==> config.mk <==
export PLATFORM = ihp-sg13g2
export DESIGN_NAME = duty_select
export DESIGN_NICKNAME = d
export VERILOG_FILES = /design/src/rtl/duty_select_pkg.sv /design/src/rtl/duty_select_button_debouncer.sv /design/src/rtl/duty_select.sv
export SDC_FILE = /design/constraint.sdc
export NUM_CORES = 1
export LEC_CHECK = 0
export BUFFER_PORTS_ARGS = -buffer_cell sg13g2_buf_2
export CAP_MARGIN = 30
export CORE_ASPECT_RATIO = 0.5
export CORE_MARGIN = 25
export CORE_UTILIZATION = 25
export CTS_CLUSTER_SIZE = 7
export DETAILED_ROUTE_END_ITERATION = 7
export HOLD_SLACK_MARGIN = 0.02
export PLACE_DENSITY_LB_ADDON = 0.08
export SYNTH_ARGS = -nofsm -noshare
export SYNTH_HDL_FRONTEND = slang
export SYNTH_HIERARCHICAL = 1
export SYNTH_SLANG_ARGS = --single-unit
==> constraint.sdc <==
create_clock -name clk_1MHz -period 1.65 [get_ports clk_1MHz]
set_input_delay 0.165 -clock clk_1MHz [delete_from_list [all_inputs] [get_ports clk_1MHz]]
set_output_delay 0.165 -clock clk_1MHz [all_outputs]
set_load 0.01 [all_outputs]
==> src/rtl/duty_select_pkg.sv <==
// Shared types and limits for the duty_select control stage.
// Includes the saturating step helper used by the top-level FSM.
package duty_select_pkg;

  localparam logic [3:0] PW_MAX = 4'd15;
  localparam logic [3:0] PW_MIN = 4'd0;

  typedef enum logic [1:0] {IDLE, HOLD, REPEAT} state_t;
  typedef enum logic {DIR_UP, DIR_DOWN} dir_t;

  // A step at a limit returns the input unchanged, so callers detect a real change by comparison.
  function automatic logic [3:0] step_value(input logic [3:0] pw, input dir_t dir);
    logic [3:0] result;
    result = pw;
    if (dir == DIR_UP) begin
      if (pw != PW_MAX) result = pw + 4'd1;
    end else begin
      if (pw != PW_MIN) result = pw - 4'd1;
    end
    return result;
  endfunction

endpackage

==> src/rtl/duty_select_button_debouncer.sv <==
// Two-flop synchroniser plus stability-counter debouncer for one raw push-button.
// btn_rise pulses for one clock in the same cycle btn_level first goes high.
module button_debouncer #(
  parameter int DEBOUNCE_CYCLES = 20000
) (
  input  logic clk_1MHz,
  input  logic rst,
  input  logic btn_raw,
  output logic btn_level,
  output logic btn_rise
);

  localparam int CW = (DEBOUNCE_CYCLES > 1) ? $clog2(DEBOUNCE_CYCLES) : 1;
  localparam logic [CW-1:0] CNT_LAST = CW'(DEBOUNCE_CYCLES - 1);

  logic          sync_meta;
  logic          sync_out;
  logic [CW-1:0] count;

  // The count only advances while the synchronised input disagrees with the accepted level.
  always_ff @(posedge clk_1MHz or posedge rst) begin
    if (rst) begin
      sync_meta <= 1'b0;
      sync_out  <= 1'b0;
      count     <= '0;
      btn_level <= 1'b0;
      btn_rise  <= 1'b0;
    end else begin
      sync_meta <= btn_raw;
      sync_out  <= sync_meta;
      btn_rise  <= 1'b0;
      if (sync_out == btn_level) begin
        count <= '0;
      end else if (count == CNT_LAST) begin
        btn_level <= sync_out;
        btn_rise  <= sync_out;
        count     <= '0;
      end else begin
        count <= count + 1'b1;
      end
    end
  end

endmodule

==> src/rtl/duty_select.sv <==
// Turns debounced up/down buttons into a saturating 4-bit pulse_width code,
// stepping once per press and auto-repeating while a single button is held.
module duty_select
  import duty_select_pkg::*;
#(
  parameter int DEBOUNCE_CYCLES = 20000,
  parameter int REPEAT_DELAY    = 500000,
  parameter int REPEAT_RATE     = 100000,
  parameter int INIT_WIDTH      = 5
) (
  input  logic       clk_1MHz,
  input  logic       rst,
  input  logic       btn_up,
  input  logic       btn_down,
  output logic [3:0] pulse_width,
  output logic       step_pulse,
  output logic       at_max,
  output logic       at_min
);

  localparam int RMAX = (REPEAT_DELAY > REPEAT_RATE) ? REPEAT_DELAY : REPEAT_RATE;
  localparam int RCW  = (RMAX > 1) ? $clog2(RMAX) : 1;
  localparam logic [RCW-1:0] DELAY_LAST = RCW'(REPEAT_DELAY - 1);
  localparam logic [RCW-1:0] RATE_LAST  = RCW'(REPEAT_RATE - 1);
  localparam logic [3:0]     INIT_PW    = 4'(INIT_WIDTH);

  logic           up_level, up_rise;
  logic           dn_level, dn_rise;
  state_t         state, state_next;
  dir_t           dir, dir_next;
  logic [RCW-1:0] rpt_cnt, rpt_next;
  logic           do_step;
  dir_t           step_dir;
  logic           held_level, other_level;
  logic [3:0]     pw_next;
  logic           pw_change;

  button_debouncer #(.DEBOUNCE_CYCLES(DEBOUNCE_CYCLES)) u_deb_up (
    .clk_1MHz  (clk_1MHz),
    .rst       (rst),
    .btn_raw   (btn_up),
    .btn_level (up_level),
    .btn_rise  (up_rise)
  );

  button_debouncer #(.DEBOUNCE_CYCLES(DEBOUNCE_CYCLES)) u_deb_down (
    .clk_1MHz  (clk_1MHz),
    .rst       (rst),
    .btn_raw   (btn_down),
    .btn_level (dn_level),
    .btn_rise  (dn_rise)
  );

  always_ff @(posedge clk_1MHz or posedge rst) begin
    if (rst) begin
      state   <= IDLE;
      dir     <= DIR_UP;
      rpt_cnt <= '0;
    end else begin
      state   <= state_next;
      dir     <= dir_next;
      rpt_cnt <= rpt_next;
    end
  end

  // Holding is abandoned, without a step, as soon as the held button drops or the other one joins.
  always_comb begin
    state_next  = state;
    dir_next    = dir;
    rpt_next    = rpt_cnt;
    do_step     = 1'b0;
    step_dir    = dir;
    held_level  = (dir == DIR_UP) ? up_level : dn_level;
    other_level = (dir == DIR_UP) ? dn_level : up_level;
    case (state)
      IDLE: begin
        if (up_rise && !dn_level) begin
          do_step    = 1'b1;
          step_dir   = DIR_UP;
          dir_next   = DIR_UP;
          rpt_next   = '0;
          state_next = HOLD;
        end else if (dn_rise && !up_level) begin
          do_step    = 1'b1;
          step_dir   = DIR_DOWN;
          dir_next   = DIR_DOWN;
          rpt_next   = '0;
          state_next = HOLD;
        end
      end
      HOLD: begin
        if (!held_level || other_level) begin
          state_next = IDLE;
        end else if (rpt_cnt == DELAY_LAST) begin
          do_step    = 1'b1;
          rpt_next   = '0;
          state_next = REPEAT;
        end else begin
          rpt_next = rpt_cnt + 1'b1;
        end
      end
      REPEAT: begin
        if (!held_level || other_level) begin
          state_next = IDLE;
        end else if (rpt_cnt == RATE_LAST) begin
          do_step  = 1'b1;
          rpt_next = '0;
        end else begin
          rpt_next = rpt_cnt + 1'b1;
        end
      end
      default: state_next = IDLE;
    endcase
  end

  assign pw_next   = step_value(pulse_width, step_dir);
  assign pw_change = do_step && (pw_next != pulse_width);

  // Limit flags are registered alongside the code so all outputs move in the same cycle.
  always_ff @(posedge clk_1MHz or posedge rst) begin
    if (rst) begin
      pulse_width <= INIT_PW;
      step_pulse  <= 1'b0;
      at_max      <= (INIT_PW == PW_MAX);
      at_min      <= (INIT_PW == PW_MIN);
    end else begin
      step_pulse <= pw_change;
      if (pw_change) begin
        pulse_width <= pw_next;
        at_max      <= (pw_next == PW_MAX);
        at_min      <= (pw_next == PW_MIN);
      end
    end
  end

endmodule

==> results.tsv, run 1 <==
stage	metric	value	unit
timing	worstMarginPinSlew	0.2625	ns
yosys	syn-instance-count	365	
route	vias	2575	
cts	cts.sinks	67	
yosys	yosysWarnings	5	
floorplan	start_util	0.2564	
yosys	seq_area_frac_synth	0.5221	
timing	rsz0062_at_grt	no	
finish	fill_cells	1633	
finish	multi_input_area	2771	um2
flow_run	cap_violations	0	
cts	clockRootBuffer	buf_8	
cts	clock_latency	0.29	ns
finish	register_area	3282	um2
floorplan	io-pin-count	11	
route	wirelength	10190	um
timing	setup_tns	0	ns
global_routing	grt_pass1_vias	2775	
cts	cts_tree	done	
yosys	syn_nets	369	
timing	slew_headroom	0.8953	
critical_path	end_kind	register	
finish	nets	416	
yosys	yosys.area.top_type_share	0.5221	
place	gp_congestion	0.4219	
timing	drv_slew	0	
cts	cts_buffers	17	
yosys	yosysTopAreaCell	dfrbpq_1	
critical_path	cp-start-kind	register	
timing	skew	0.004796	ns
route	first_iter_violations	132	
route	avgRoutedWirePerCell	24.08	um
power_and_ir_drop	power.leakage	1112	nW
critical_path	worstPathArrival	1.66	ns
timing	setup_ws	0.1656	ns
worst_hold_path	hold_path.class	in2async	
yosys	synth_seq_cells	67	
cts	cts_setup_buffers	0	
timing	hold_violations	0	
cts	clk_pin_slew	0.03	ns
timing	drv_fanout	1	
route	vias_per_cell	6.087	
yosys	syn_area	6287	um2
critical_path	path_class	reg2reg	
route	dr_wl_metal3	4534	um
finish	drive_above_1_share	0.07329	
place	dpl_worst_slack	0.1016	ns
yosys	synthTopCellsByArea	dfrbpq_1, nor2_1, xor2_1	
timing	layout_min_cycle_time	1.484	ns
route	drc_errors	0	
global_routing	grt.overflow.total	0	
power_and_ir_drop	ir_worst_vdd	0.008335	V
critical_path	cp.required	1.83	ns
timing	fmax	673.7	MHz
global_routing	grt_max_degree	17	
floorplan	fp.dieW	274.3	um
global_routing	grt_pass1_wl	16750	um
floorplan	rows	29	
route	wl_metal4	48	um
outcome	violations	max-fanout violations	
place	portBuffers	10	
global_routing	antenna_found_initial	0	
floorplan	dieArea	44470	um2
floorplan	die_h	162.1	um
route	drt_first_pass_iters	4	
global_routing	groute.usage.overall	0.03241	
cts	cts_buffer_depth	2	
critical_path	cp_max_fo	7	
floorplan	core_area	24520	um2
floorplan	tapCellCount	0	
finish	antenna_cells	0	
finish	syn_to_final_growth	16.28	%
route	ant_nets	0	
power_and_ir_drop	cellPowerDensity	596.9	nW/um2
yosys	synth_cell_type_count	29	
yosys	avgSynthCellArea	17.22	um2
timing	finalCritPeriodShare	0.8996	
route	drt-metal2-wl	5603	um
timing	setup_viol_count_final	0	
outcome	outcome	finished with violations	
place	hpwlAfterDp	7367	um
cts	cts_htree_levels	4	
## synth_stat cells (all sizes together)
cell and count:
nand4 24, a21oi 8, nor4 9, nor3 13, or4 1, nand3b 2
dfrbpq 67, a21o 6, xnor2 17, and3 8, nand2 17, mux2 6
inv 21, or3 2, nand2b 8, and2 10, a221oi 3, and4 6
or2 5, a22oi 5, nand3 14, buf 11, o21ai 13, xor2 27
nor2 58, nor2b 4
## cells by family (layout without fill, tap and decap cells)
family | after synthesis | after routing | synth area share
AOI/OAI and AO/OA | 35 | 35 | 0.05798
xor gates and xnor gates | 44 | 44 | 0.1016
buffers and inverters | 32 | 90 | 0.03896
DFF | 67 | 67 | 0.5221
muxes | 6 | 6 | 0.01732
and+or+nand+nor | 181 | 181 | 0.2621
## critical path, stage by stage (launching register included)
cell,delay (ns)
dfrbpq_1,0.24
nand3b_1,0.11
nor4_1,0.16
nand3_1,0.15
a221oi_1,0.18
buf_1,0.18
nand3_1,0.17
mux2_1,0.17
## timing repair
action | 4_1_cts | 5_1_grt
hold buffers | 2 | 0
endpoints found under the setup margin | 0 | 6
resized for setup | 0 | 1
endpoints found under the hold margin | 2 | 0
## final timing paths
path                               startpoint            endpoint  slack, ns  cells after the start
hold / removal                            rst  u_deb_up/sync_meta       0.16                      2
setup / recovery                  rpt_cnt[10]              at_min       0.17                      7
hold reg to reg            u_deb_up/sync_meta   u_deb_up/sync_out       0.19                      0
setup reg to reg                  rpt_cnt[10]              at_min       0.17                      7
min in group clk_1MHz      u_deb_up/sync_meta   u_deb_up/sync_out       0.19                      0
max in group asynchronous                 rst         rpt_cnt[18]       1.00                      4
## stage by stage
stage	util	hold slack (ns)	instances	power (mW)	instance area, um2
floorplan	-	0.1836	365	2.271	6287
global placement	0.2629	0.1895	391	2.292	6447
detailed placement	0.2629	0.1842	391	2.293	6447
CTS	0.2977	0.1551	423	4.408	7299
global route	0.2981	0.1616	423	4.492	7310
finish	0.2981	0.1629	423	4.364	7310
## routing by layer
layer,GRT usage,share of wire,vias up
Metal1,-,-,1410
Metal2,0.07849,0.55,1155
Metal3,0.05384,0.45,10
Metal4,0.00009787,0.0047,0
Metal5,0,0,-
## placed cells by master, fill, tap and decap left out, types with 14 or more instances in the layout
cell / netlist / layout
buf_1: 7 / 25
buf_16: 0 / 16
dfrbpq_1: 67 / 67
inv_1: 21 / 34
nand2_1: 17 / 17
nand3_1: 14 / 14
nand4_1: 24 / 24
nor2_1: 58 / 58
xnor2_1: 17 / 17
xor2_1: 27 / 27
## cell type report
type / count / share of cell area
Clock inverter: 13 / 0.009680
Inverter: 21 / 0.01564
Clock buffer: 17 / 0.1025
Timing Repair Buffer: 39 / 0.04418
Sequential cell: 67 / 0.4490
Multi-Input combinational cell: 266 / 0.3790
## sequential cells by signal (all words and copies together) (netlist names), 2 cells and up
| name | cells |
|---|---|
| state | 2 |
| u_deb_up/count | 15 |
| u_deb_down/count | 15 |
| rpt_cnt | 19 |
| pulse_width | 4 |
## power breakdown
group          switching, mW  internal, mW
registers             0.0115          2.21
logic                 0.0344        0.0164
clock network          0.615          1.47
(Power assumes the default switching activity.)
==> run 2: changes to the inputs <==
- BUFFER_PORTS_ARGS: -buffer_cell sg13g2_buf_2 -> default
- CORE_UTILIZATION: 25 -> 50
- DONT_BUFFER_PORTS: default -> 1
==> run 2 against run 1 <==
Against the previous run: the flow still finishes with violations (max-fanout violations); register-to-register slack about the same; hold slack worse by 0.022 ns; non-clock buffer count down 12; power down 0.76%; maximum frequency up 0.22%; sequential share of layout area up 0.66 points; sequential power about the same; global-route usage up 1.6 points; clock skew up 0.00063 ns; clock power about the same; final area down 1.4%; critical endpoint is now pulse_width[1]; largest cell class unchanged.
==> results.tsv, run 2 (synthesized netlist as in run 1, its figures left out) <==
stage	metric	value	unit	change
outcome	outcome	finished with violations		
outcome	violations	max-fanout violations		
timing	setup_tns	0	ns	unchanged
floorplan	tapCellCount	0		unchanged
finish	drive_above_1_share	0.05109		-0.02219
power_and_ir_drop	ir_worst_vdd	0.005548	V	-33%
flow_run	cap_violations	0		unchanged
finish	antenna_cells	0		unchanged
timing	drv_slew	0		unchanged
route	vias	2599		+0.93%
timing	fmax	675.2	MHz	+0.22%
route	ant_nets	0		unchanged
critical_path	cp-start-kind	register		
global_routing	groute.usage.overall	0.04849		+0.01607
finish	nets	404		-2.9%
power_and_ir_drop	finalPower	4.331	mW	-0.76%
critical_path	cp_max_fo	7		unchanged
critical_path	cpPeakStageDelay	0.24	ns	about the same
timing	hold_violations	0		unchanged
timing	worstMarginPinSlew	0.2725	ns	+0.01008 ns
route	wl_metal4	67	um	+40%
global_routing	grt_max_degree	17		unchanged
critical_path	cp.buffers_inverters	2		+1
worst_hold_path	hold_path.class	in2async		
route	wirelength	9086	um	-11%
finish	largest_reg_flops	19		unchanged
timing	skew	0.005426	ns	+0.0006299 ns
power_and_ir_drop	p_clk_frac	0.476		-0.003
route	drt-metal2-wl	4736	um	-15%
timing	layout_min_cycle_time	1.481	ns	-0.003292 ns
timing	whs	0.1411	ns	-0.02180 ns
floorplan	core_area	11940	um2	-51%
finish	max_flop_register	rpt_cnt		
finish	top_regs	rpt_cnt: 19 flops, u_deb_down/count: 15 flops, u_deb_up/count: 15 flops		
power_and_ir_drop	power.switching	631.9	uW	-4.5%
cts	cts_buffers	17		unchanged
critical_path	path_cells	nand3b_1 -> nor4_1 -> nand3_1 -> a221oi_1 -> buf_2 -> buf_2 -> a221oi_1 -> a22oi_1		
floorplan	rows	20		-31%
cts	cts.sinks	67		unchanged
cts	clock_latency	0.29	ns	about the same
route	drt_first_pass_iters	4		unchanged
place	dpl_worst_slack	0.08884	ns	-0.01274 ns
timing	slew_headroom	0.8913		-0.004019
cts	clk_pin_slew	0.03	ns	about the same
cts	clockRootBuffer	buf_8		
timing	finalCritPeriodShare	0.8976		-0.001995
place	portBuffers	0		-10
place	gp_congestion	0.4398		+4.2%
power_and_ir_drop	p_sw_frac	0.1459		-0.005641
power_and_ir_drop	combPwrFrac	0.011		about the same
critical_path	path_delay_family	simple AND/OR/NAND/NOR gates		
power_and_ir_drop	p_int	3.698	mW	about the same
route	vias_per_cell	6.324		+3.9%
route	drc_errors	0		unchanged
global_routing	grt_pass1_wl	15060	um	-10%
power_and_ir_drop	p_seq_frac	0.514		+0.004
critical_path	worstPathArrival	1.65	ns	about the same
route	first_iter_violations	99		-25%
place	hpwlAfterDp	6551	um	-11%
route	dr_wl_metal3	4282	um	-5.6%
critical_path	path_class	reg2reg		
cts	cts_tree	done		
finish	layout_common_cells	dfrbpq_1, nor2_1, inv_1		
critical_path	regToRegSetupSlack	0.17	ns	about the same
floorplan	die_h	129.3	um	-20%
timing	rsz0062_at_grt	no		
global_routing	grt.overflow.total	0		unchanged
timing	setup_viol_count_final	0		unchanged
finish	fill_cells	594		-64%
finish	syn_to_final_growth	14.60	%	
critical_path	cp.required	1.81	ns	-0.02 ns
finish	layout.cells.most_common	dfrbpq_1		
critical_path	end_kind	register		
power_and_ir_drop	cellPowerDensity	601.1	nW/um2	+0.69%
timing	setup_ws	0.1689	ns	+0.003292 ns
floorplan	dieArea	26970	um2	-39%
floorplan	fp.dieW	208.6	um	-24%
route	avgRoutedWirePerCell	22.11	um	-8.2%
cts	cts_htree_levels	4		unchanged
finish	fin_util	0.6035		+0.3054
timing	drv_fanout	1		unchanged
cts	cts_buffer_depth	2		unchanged
critical_path	critPathSlowestCell	dfrbpq_1		
power_and_ir_drop	power.leakage	341.9	nW	-69%
global_routing	grt_pass1_vias	2584		-6.9%
floorplan	io-pin-count	11		unchanged
floorplan	start_util	0.5266		+0.2702
global_routing	antenna_found_initial	0		unchanged
==> run 2: worst reg2reg max path: stages (launching register included) <==
cell and delay, ns:
dfrbpq_1 0.24, nand3b_1 0.11, nor4_1 0.18, nand3_1 0.16, a221oi_1 0.18, buf_2 0.15
buf_2 0.14, a221oi_1 0.10, a22oi_1 0.10
==> run 2: worst paths after layout <==
check,endpoint,startpoint,depth (start not counted)
worst min-delay path,u_deb_up/count[7],rst,1
min in group clk_1MHz,u_deb_down/sync_out,u_deb_down/sync_meta,0
worst min register to register,u_deb_down/sync_out,u_deb_down/sync_meta,0
worst max-delay path,pulse_width[1],rpt_cnt[10],8
worst max register to register,pulse_width[1],rpt_cnt[10],8
max in group asynchronous,rpt_cnt[8],rst,2
==> run 2: metrics by stage <==
stage                     area (um2)  cells
after floorplan                 6287    365
after global placement          6330    378
after detailed placement        6330    378
after CTS                       7183    410
after global routing            7205    411
final                           7205    411
==> run 2: layer usage <==
metal,part of all wire,up-vias,global-route usage
Metal1,-,1390,-
Metal2,0.52,1183,0.1134
Metal5,0,-,0
Metal4,0.0074,0,0
Metal3,0.47,26,0.08397
==> run 2: area by class of cell <==
| type | count | area [um2] | area share |
|---|---|---|---|
| multi-input cells | 266 | 2771 | 0.3845 |
| flip-flops and latches | 67 | 3282 | 0.4556 |
| clock inverters | 13 | 70.76 | 0.009821 |
| clock buffers | 17 | 749.3 | 0.1040 |
| repair buffers | 27 | 217.7 | 0.03022 |
| inverters | 21 | 114.3 | 0.01586 |
==> run 2: power by group through the flow <==
stage	clock (mW)	sequential, mW	combinational, mW
after global placement	0	2.24	0.0429
after CTS	2.10	2.22	0.0476
final	2.06	2.22	0.0460
after global routing	2.18	2.22	0.0527
after detailed placement	0	2.24	0.0445
after floorplan	0	2.24	0.0312
==> run 2: what timing repair did <==
action / 4_1_cts / 5_1_grt
setup buffers: 0 / 1
hold endpoints to repair: 2 / 0
setup endpoints to repair: 0 / 6
hold buffers: 2 / 0
gates resized for setup: 0 / 3
==> run 3: changes to the inputs <==
- CORE_UTILIZATION: 50 -> 60
==> run 3 against run 2 <==
Against the previous run: the flow still finishes with violations (max-fanout violations); via count increased by 3.5%; die area decreased by 12%; critical path depth unchanged; global-route usage increased by 0.82 points; sequential power about the same; maximum frequency decreased by 3.2%; wire length increased by 2.9%; combinational power increased by 1%; clock power about the same; power increased by 0.22%; first-iteration DRC count increased by 100%; critical endpoint is now at_min; largest cell class unchanged; largest power group unchanged.
==> results.tsv, run 3 (synthesized netlist as in run 1, its figures left out) <==
stage	metric	value	unit	change
outcome	outcome	finished with violations		
outcome	violations	max-fanout violations		
floorplan	tapCellCount	0		unchanged
cts	clockRootBuffer	buf_8		
critical_path	path_class	reg2reg		
global_routing	grt_pass1_wl	15710	um	+4.4%
floorplan	io-pin-count	11		unchanged
power_and_ir_drop	p_seq_frac	0.513		about the same
timing	hold_violations	0		unchanged
route	ant_nets	0		unchanged
timing	finalCritPeriodShare	0.9269		+0.02929
power_and_ir_drop	ir_worst_vdd	0.003879	V	-30%
flow_run	cap_violations	0		unchanged
finish	layout_common_cells	dfrbpq_1, nor2_1, inv_1		
critical_path	cp_max_fo	8		+1
power_and_ir_drop	p_clk_frac	0.477		about the same
floorplan	fp.dieW	194.8	um	-6.6%
route	vias	2691		+3.5%
cts	cts_buffers	17		unchanged
timing	fmax	653.9	MHz	-3.2%
critical_path	cp.required	1.82	ns	about the same
critical_path	regToRegSetupSlack	0.12	ns	-0.05 ns
timing	setup_tns	0	ns	unchanged
route	drc_errors	0		unchanged
critical_path	cp-start-kind	register		
place	placed_cell_area	6332	um2	about the same
power_and_ir_drop	p_int	3.699	mW	about the same
worst_hold_path	hold_path.class	in2async		
power_and_ir_drop	p_sw_frac	0.1477		+0.001772
timing	layout_min_cycle_time	1.529	ns	+0.04832 ns
global_routing	groute.usage.overall	0.05665		+0.008163
global_routing	grt_pass1_vias	2721		+5.3%
critical_path	worstPathArrival	1.70	ns	+0.05 ns
place	portBuffers	0		unchanged
power_and_ir_drop	cellPowerDensity	600.4	nW/um2	-0.11%
finish	drive_above_1_share	0.05314		+0.002045
finish	antenna_cells	0		unchanged
timing	whs	0.1118	ns	-0.02938 ns
floorplan	dieArea	23830	um2	-12%
timing	worstMarginPinSlew	0.2633	ns	-0.009260 ns
finish	fill_cells	403		-32%
finish	largest_reg_flops	19		unchanged
cts	cts_buffer_depth	2		unchanged
place	hpwlAfterDp	6683	um	+2.0%
cts	cts.sinks	67		unchanged
route	vias_per_cell	6.500		+2.8%
route	drt_first_pass_iters	4		unchanged
timing	slew_headroom	0.8950		+0.003693
floorplan	die_h	122.4	um	-5.3%
floorplan	core_area	9798	um2	-18%
finish	fin_util	0.7378		+0.1343
finish	fin_area	7229	um2	+0.33%
floorplan	start_util	0.6417		+0.1151
finish	register_area	3282	um2	unchanged
floorplan	rows	18		-10%
finish	multi_input_area	2767	um2	-0.13%
finish	layout.cells.most_common	dfrbpq_1		
global_routing	grt.overflow.total	0		unchanged
timing	skew	0.009144	ns	+0.003719 ns
timing	setup_viol_count_final	0		unchanged
global_routing	grt_max_degree	17		unchanged
global_routing	antenna_found_initial	0		unchanged
route	first_iter_violations	198		+100%
finish	syn_to_final_growth	14.98	%	
power_and_ir_drop	power.leakage	211.0	nW	-38%
cts	cts_htree_levels	4		unchanged
route	wirelength	9354	um	+2.9%
timing	drv_slew	0		unchanged
critical_path	end_kind	register		
cts	clk_pin_slew	0.03	ns	about the same
finish	top_regs	rpt_cnt: 19 flops, u_deb_down/count: 15 flops, u_deb_up/count: 15 flops		
timing	drv_fanout	1		unchanged
power_and_ir_drop	power.switching	640.9	uW	+1.4%
route	avgRoutedWirePerCell	22.59	um	+2.2%
finish	max_flop_register	rpt_cnt		
cts	cts_tree	done		
power_and_ir_drop	combPwrFrac	0.011		about the same
place	gp_congestion	0.4742		+7.8%
finish	nets	407		+0.74%
cts	clock_latency	0.30	ns	about the same
## run 3: changes by cell type in the layout (fill, tap and decap cells not counted), sizes merged
| cell | before | now |
|---|---|---|
| buf | 42 | 45 |
## run 3: what timing repair did
item / 4_1_cts / 5_1_grt
setup buffers: 0 / 4
gates resized for setup: 0 / 2
hold buffers: 2 / 0
endpoints found under the setup margin: 0 / 4
endpoints found under the hold margin: 2 / 0
## run 3: cell type report
cell class	count	area share
repair buffers	30	0.03389
inverters	21	0.01581
clock buffers	17	0.1037
flip-flops and latches	67	0.4541
multi-input cells	266	0.3828
clock inverters	13	0.009789
## run 3: through the flow
stage / setup WS [ns] / total power, mW / cells
5_1_grt: -0.02420 / 4.452 / 414
3_3_place_gp: 0.1639 / 2.285 / 378
4_1_cts: 0.07968 / 4.368 / 410
2_1_floorplan: 0.2517 / 2.271 / 365
3_5_place_dp: 0.1362 / 2.287 / 378
6_report: 0.1206 / 4.340 / 414
## run 3: worst max-delay path, cell delays in order, from the launching register on
cell,delay [ns]
dfrbpq_1,0.23
nand3b_1,0.14
nor4_1,0.17
nand3_1,0.14
a221oi_1,0.17
buf_1,0.19
nand3_1,0.13
buf_4,0.11
mux2_1,0.13
## run 3: worst paths after layout
path | from | to | cells past startpoint
max | rpt_cnt[8] | at_min | 8
min | rst | rpt_cnt[1] | 1
max reg2reg | rpt_cnt[8] | at_min | 8
min reg2reg | u_deb_down/sync_meta | u_deb_down/sync_out | 0
max in group asynchronous | rst | pulse_width[3] | 2
min in group clk_1MHz | u_deb_down/sync_meta | u_deb_down/sync_out | 0
## run 3: power by group through the flow
| stage | logic, mW | registers [mW] | clock network (mW) |
|---|---|---|---|
| 3_3_place_gp | 0.0428 | 2.24 | 0 |
| 6_report | 0.0466 | 2.22 | 2.07 |
| 4_1_cts | 0.0480 | 2.22 | 2.10 |
| 2_1_floorplan | 0.0312 | 2.24 | 0 |
| 5_1_grt | 0.0535 | 2.23 | 2.17 |
| 3_5_place_dp | 0.0444 | 2.24 | 0 |
## run 3: routing by layer
metal	up-vias	global-route usage	wire length, um
Metal5	-	0	38
Metal4	4	0.001755	236
Metal3	68	0.09123	4242
Metal2	1214	0.1410	4836
Metal1	1405	-	-
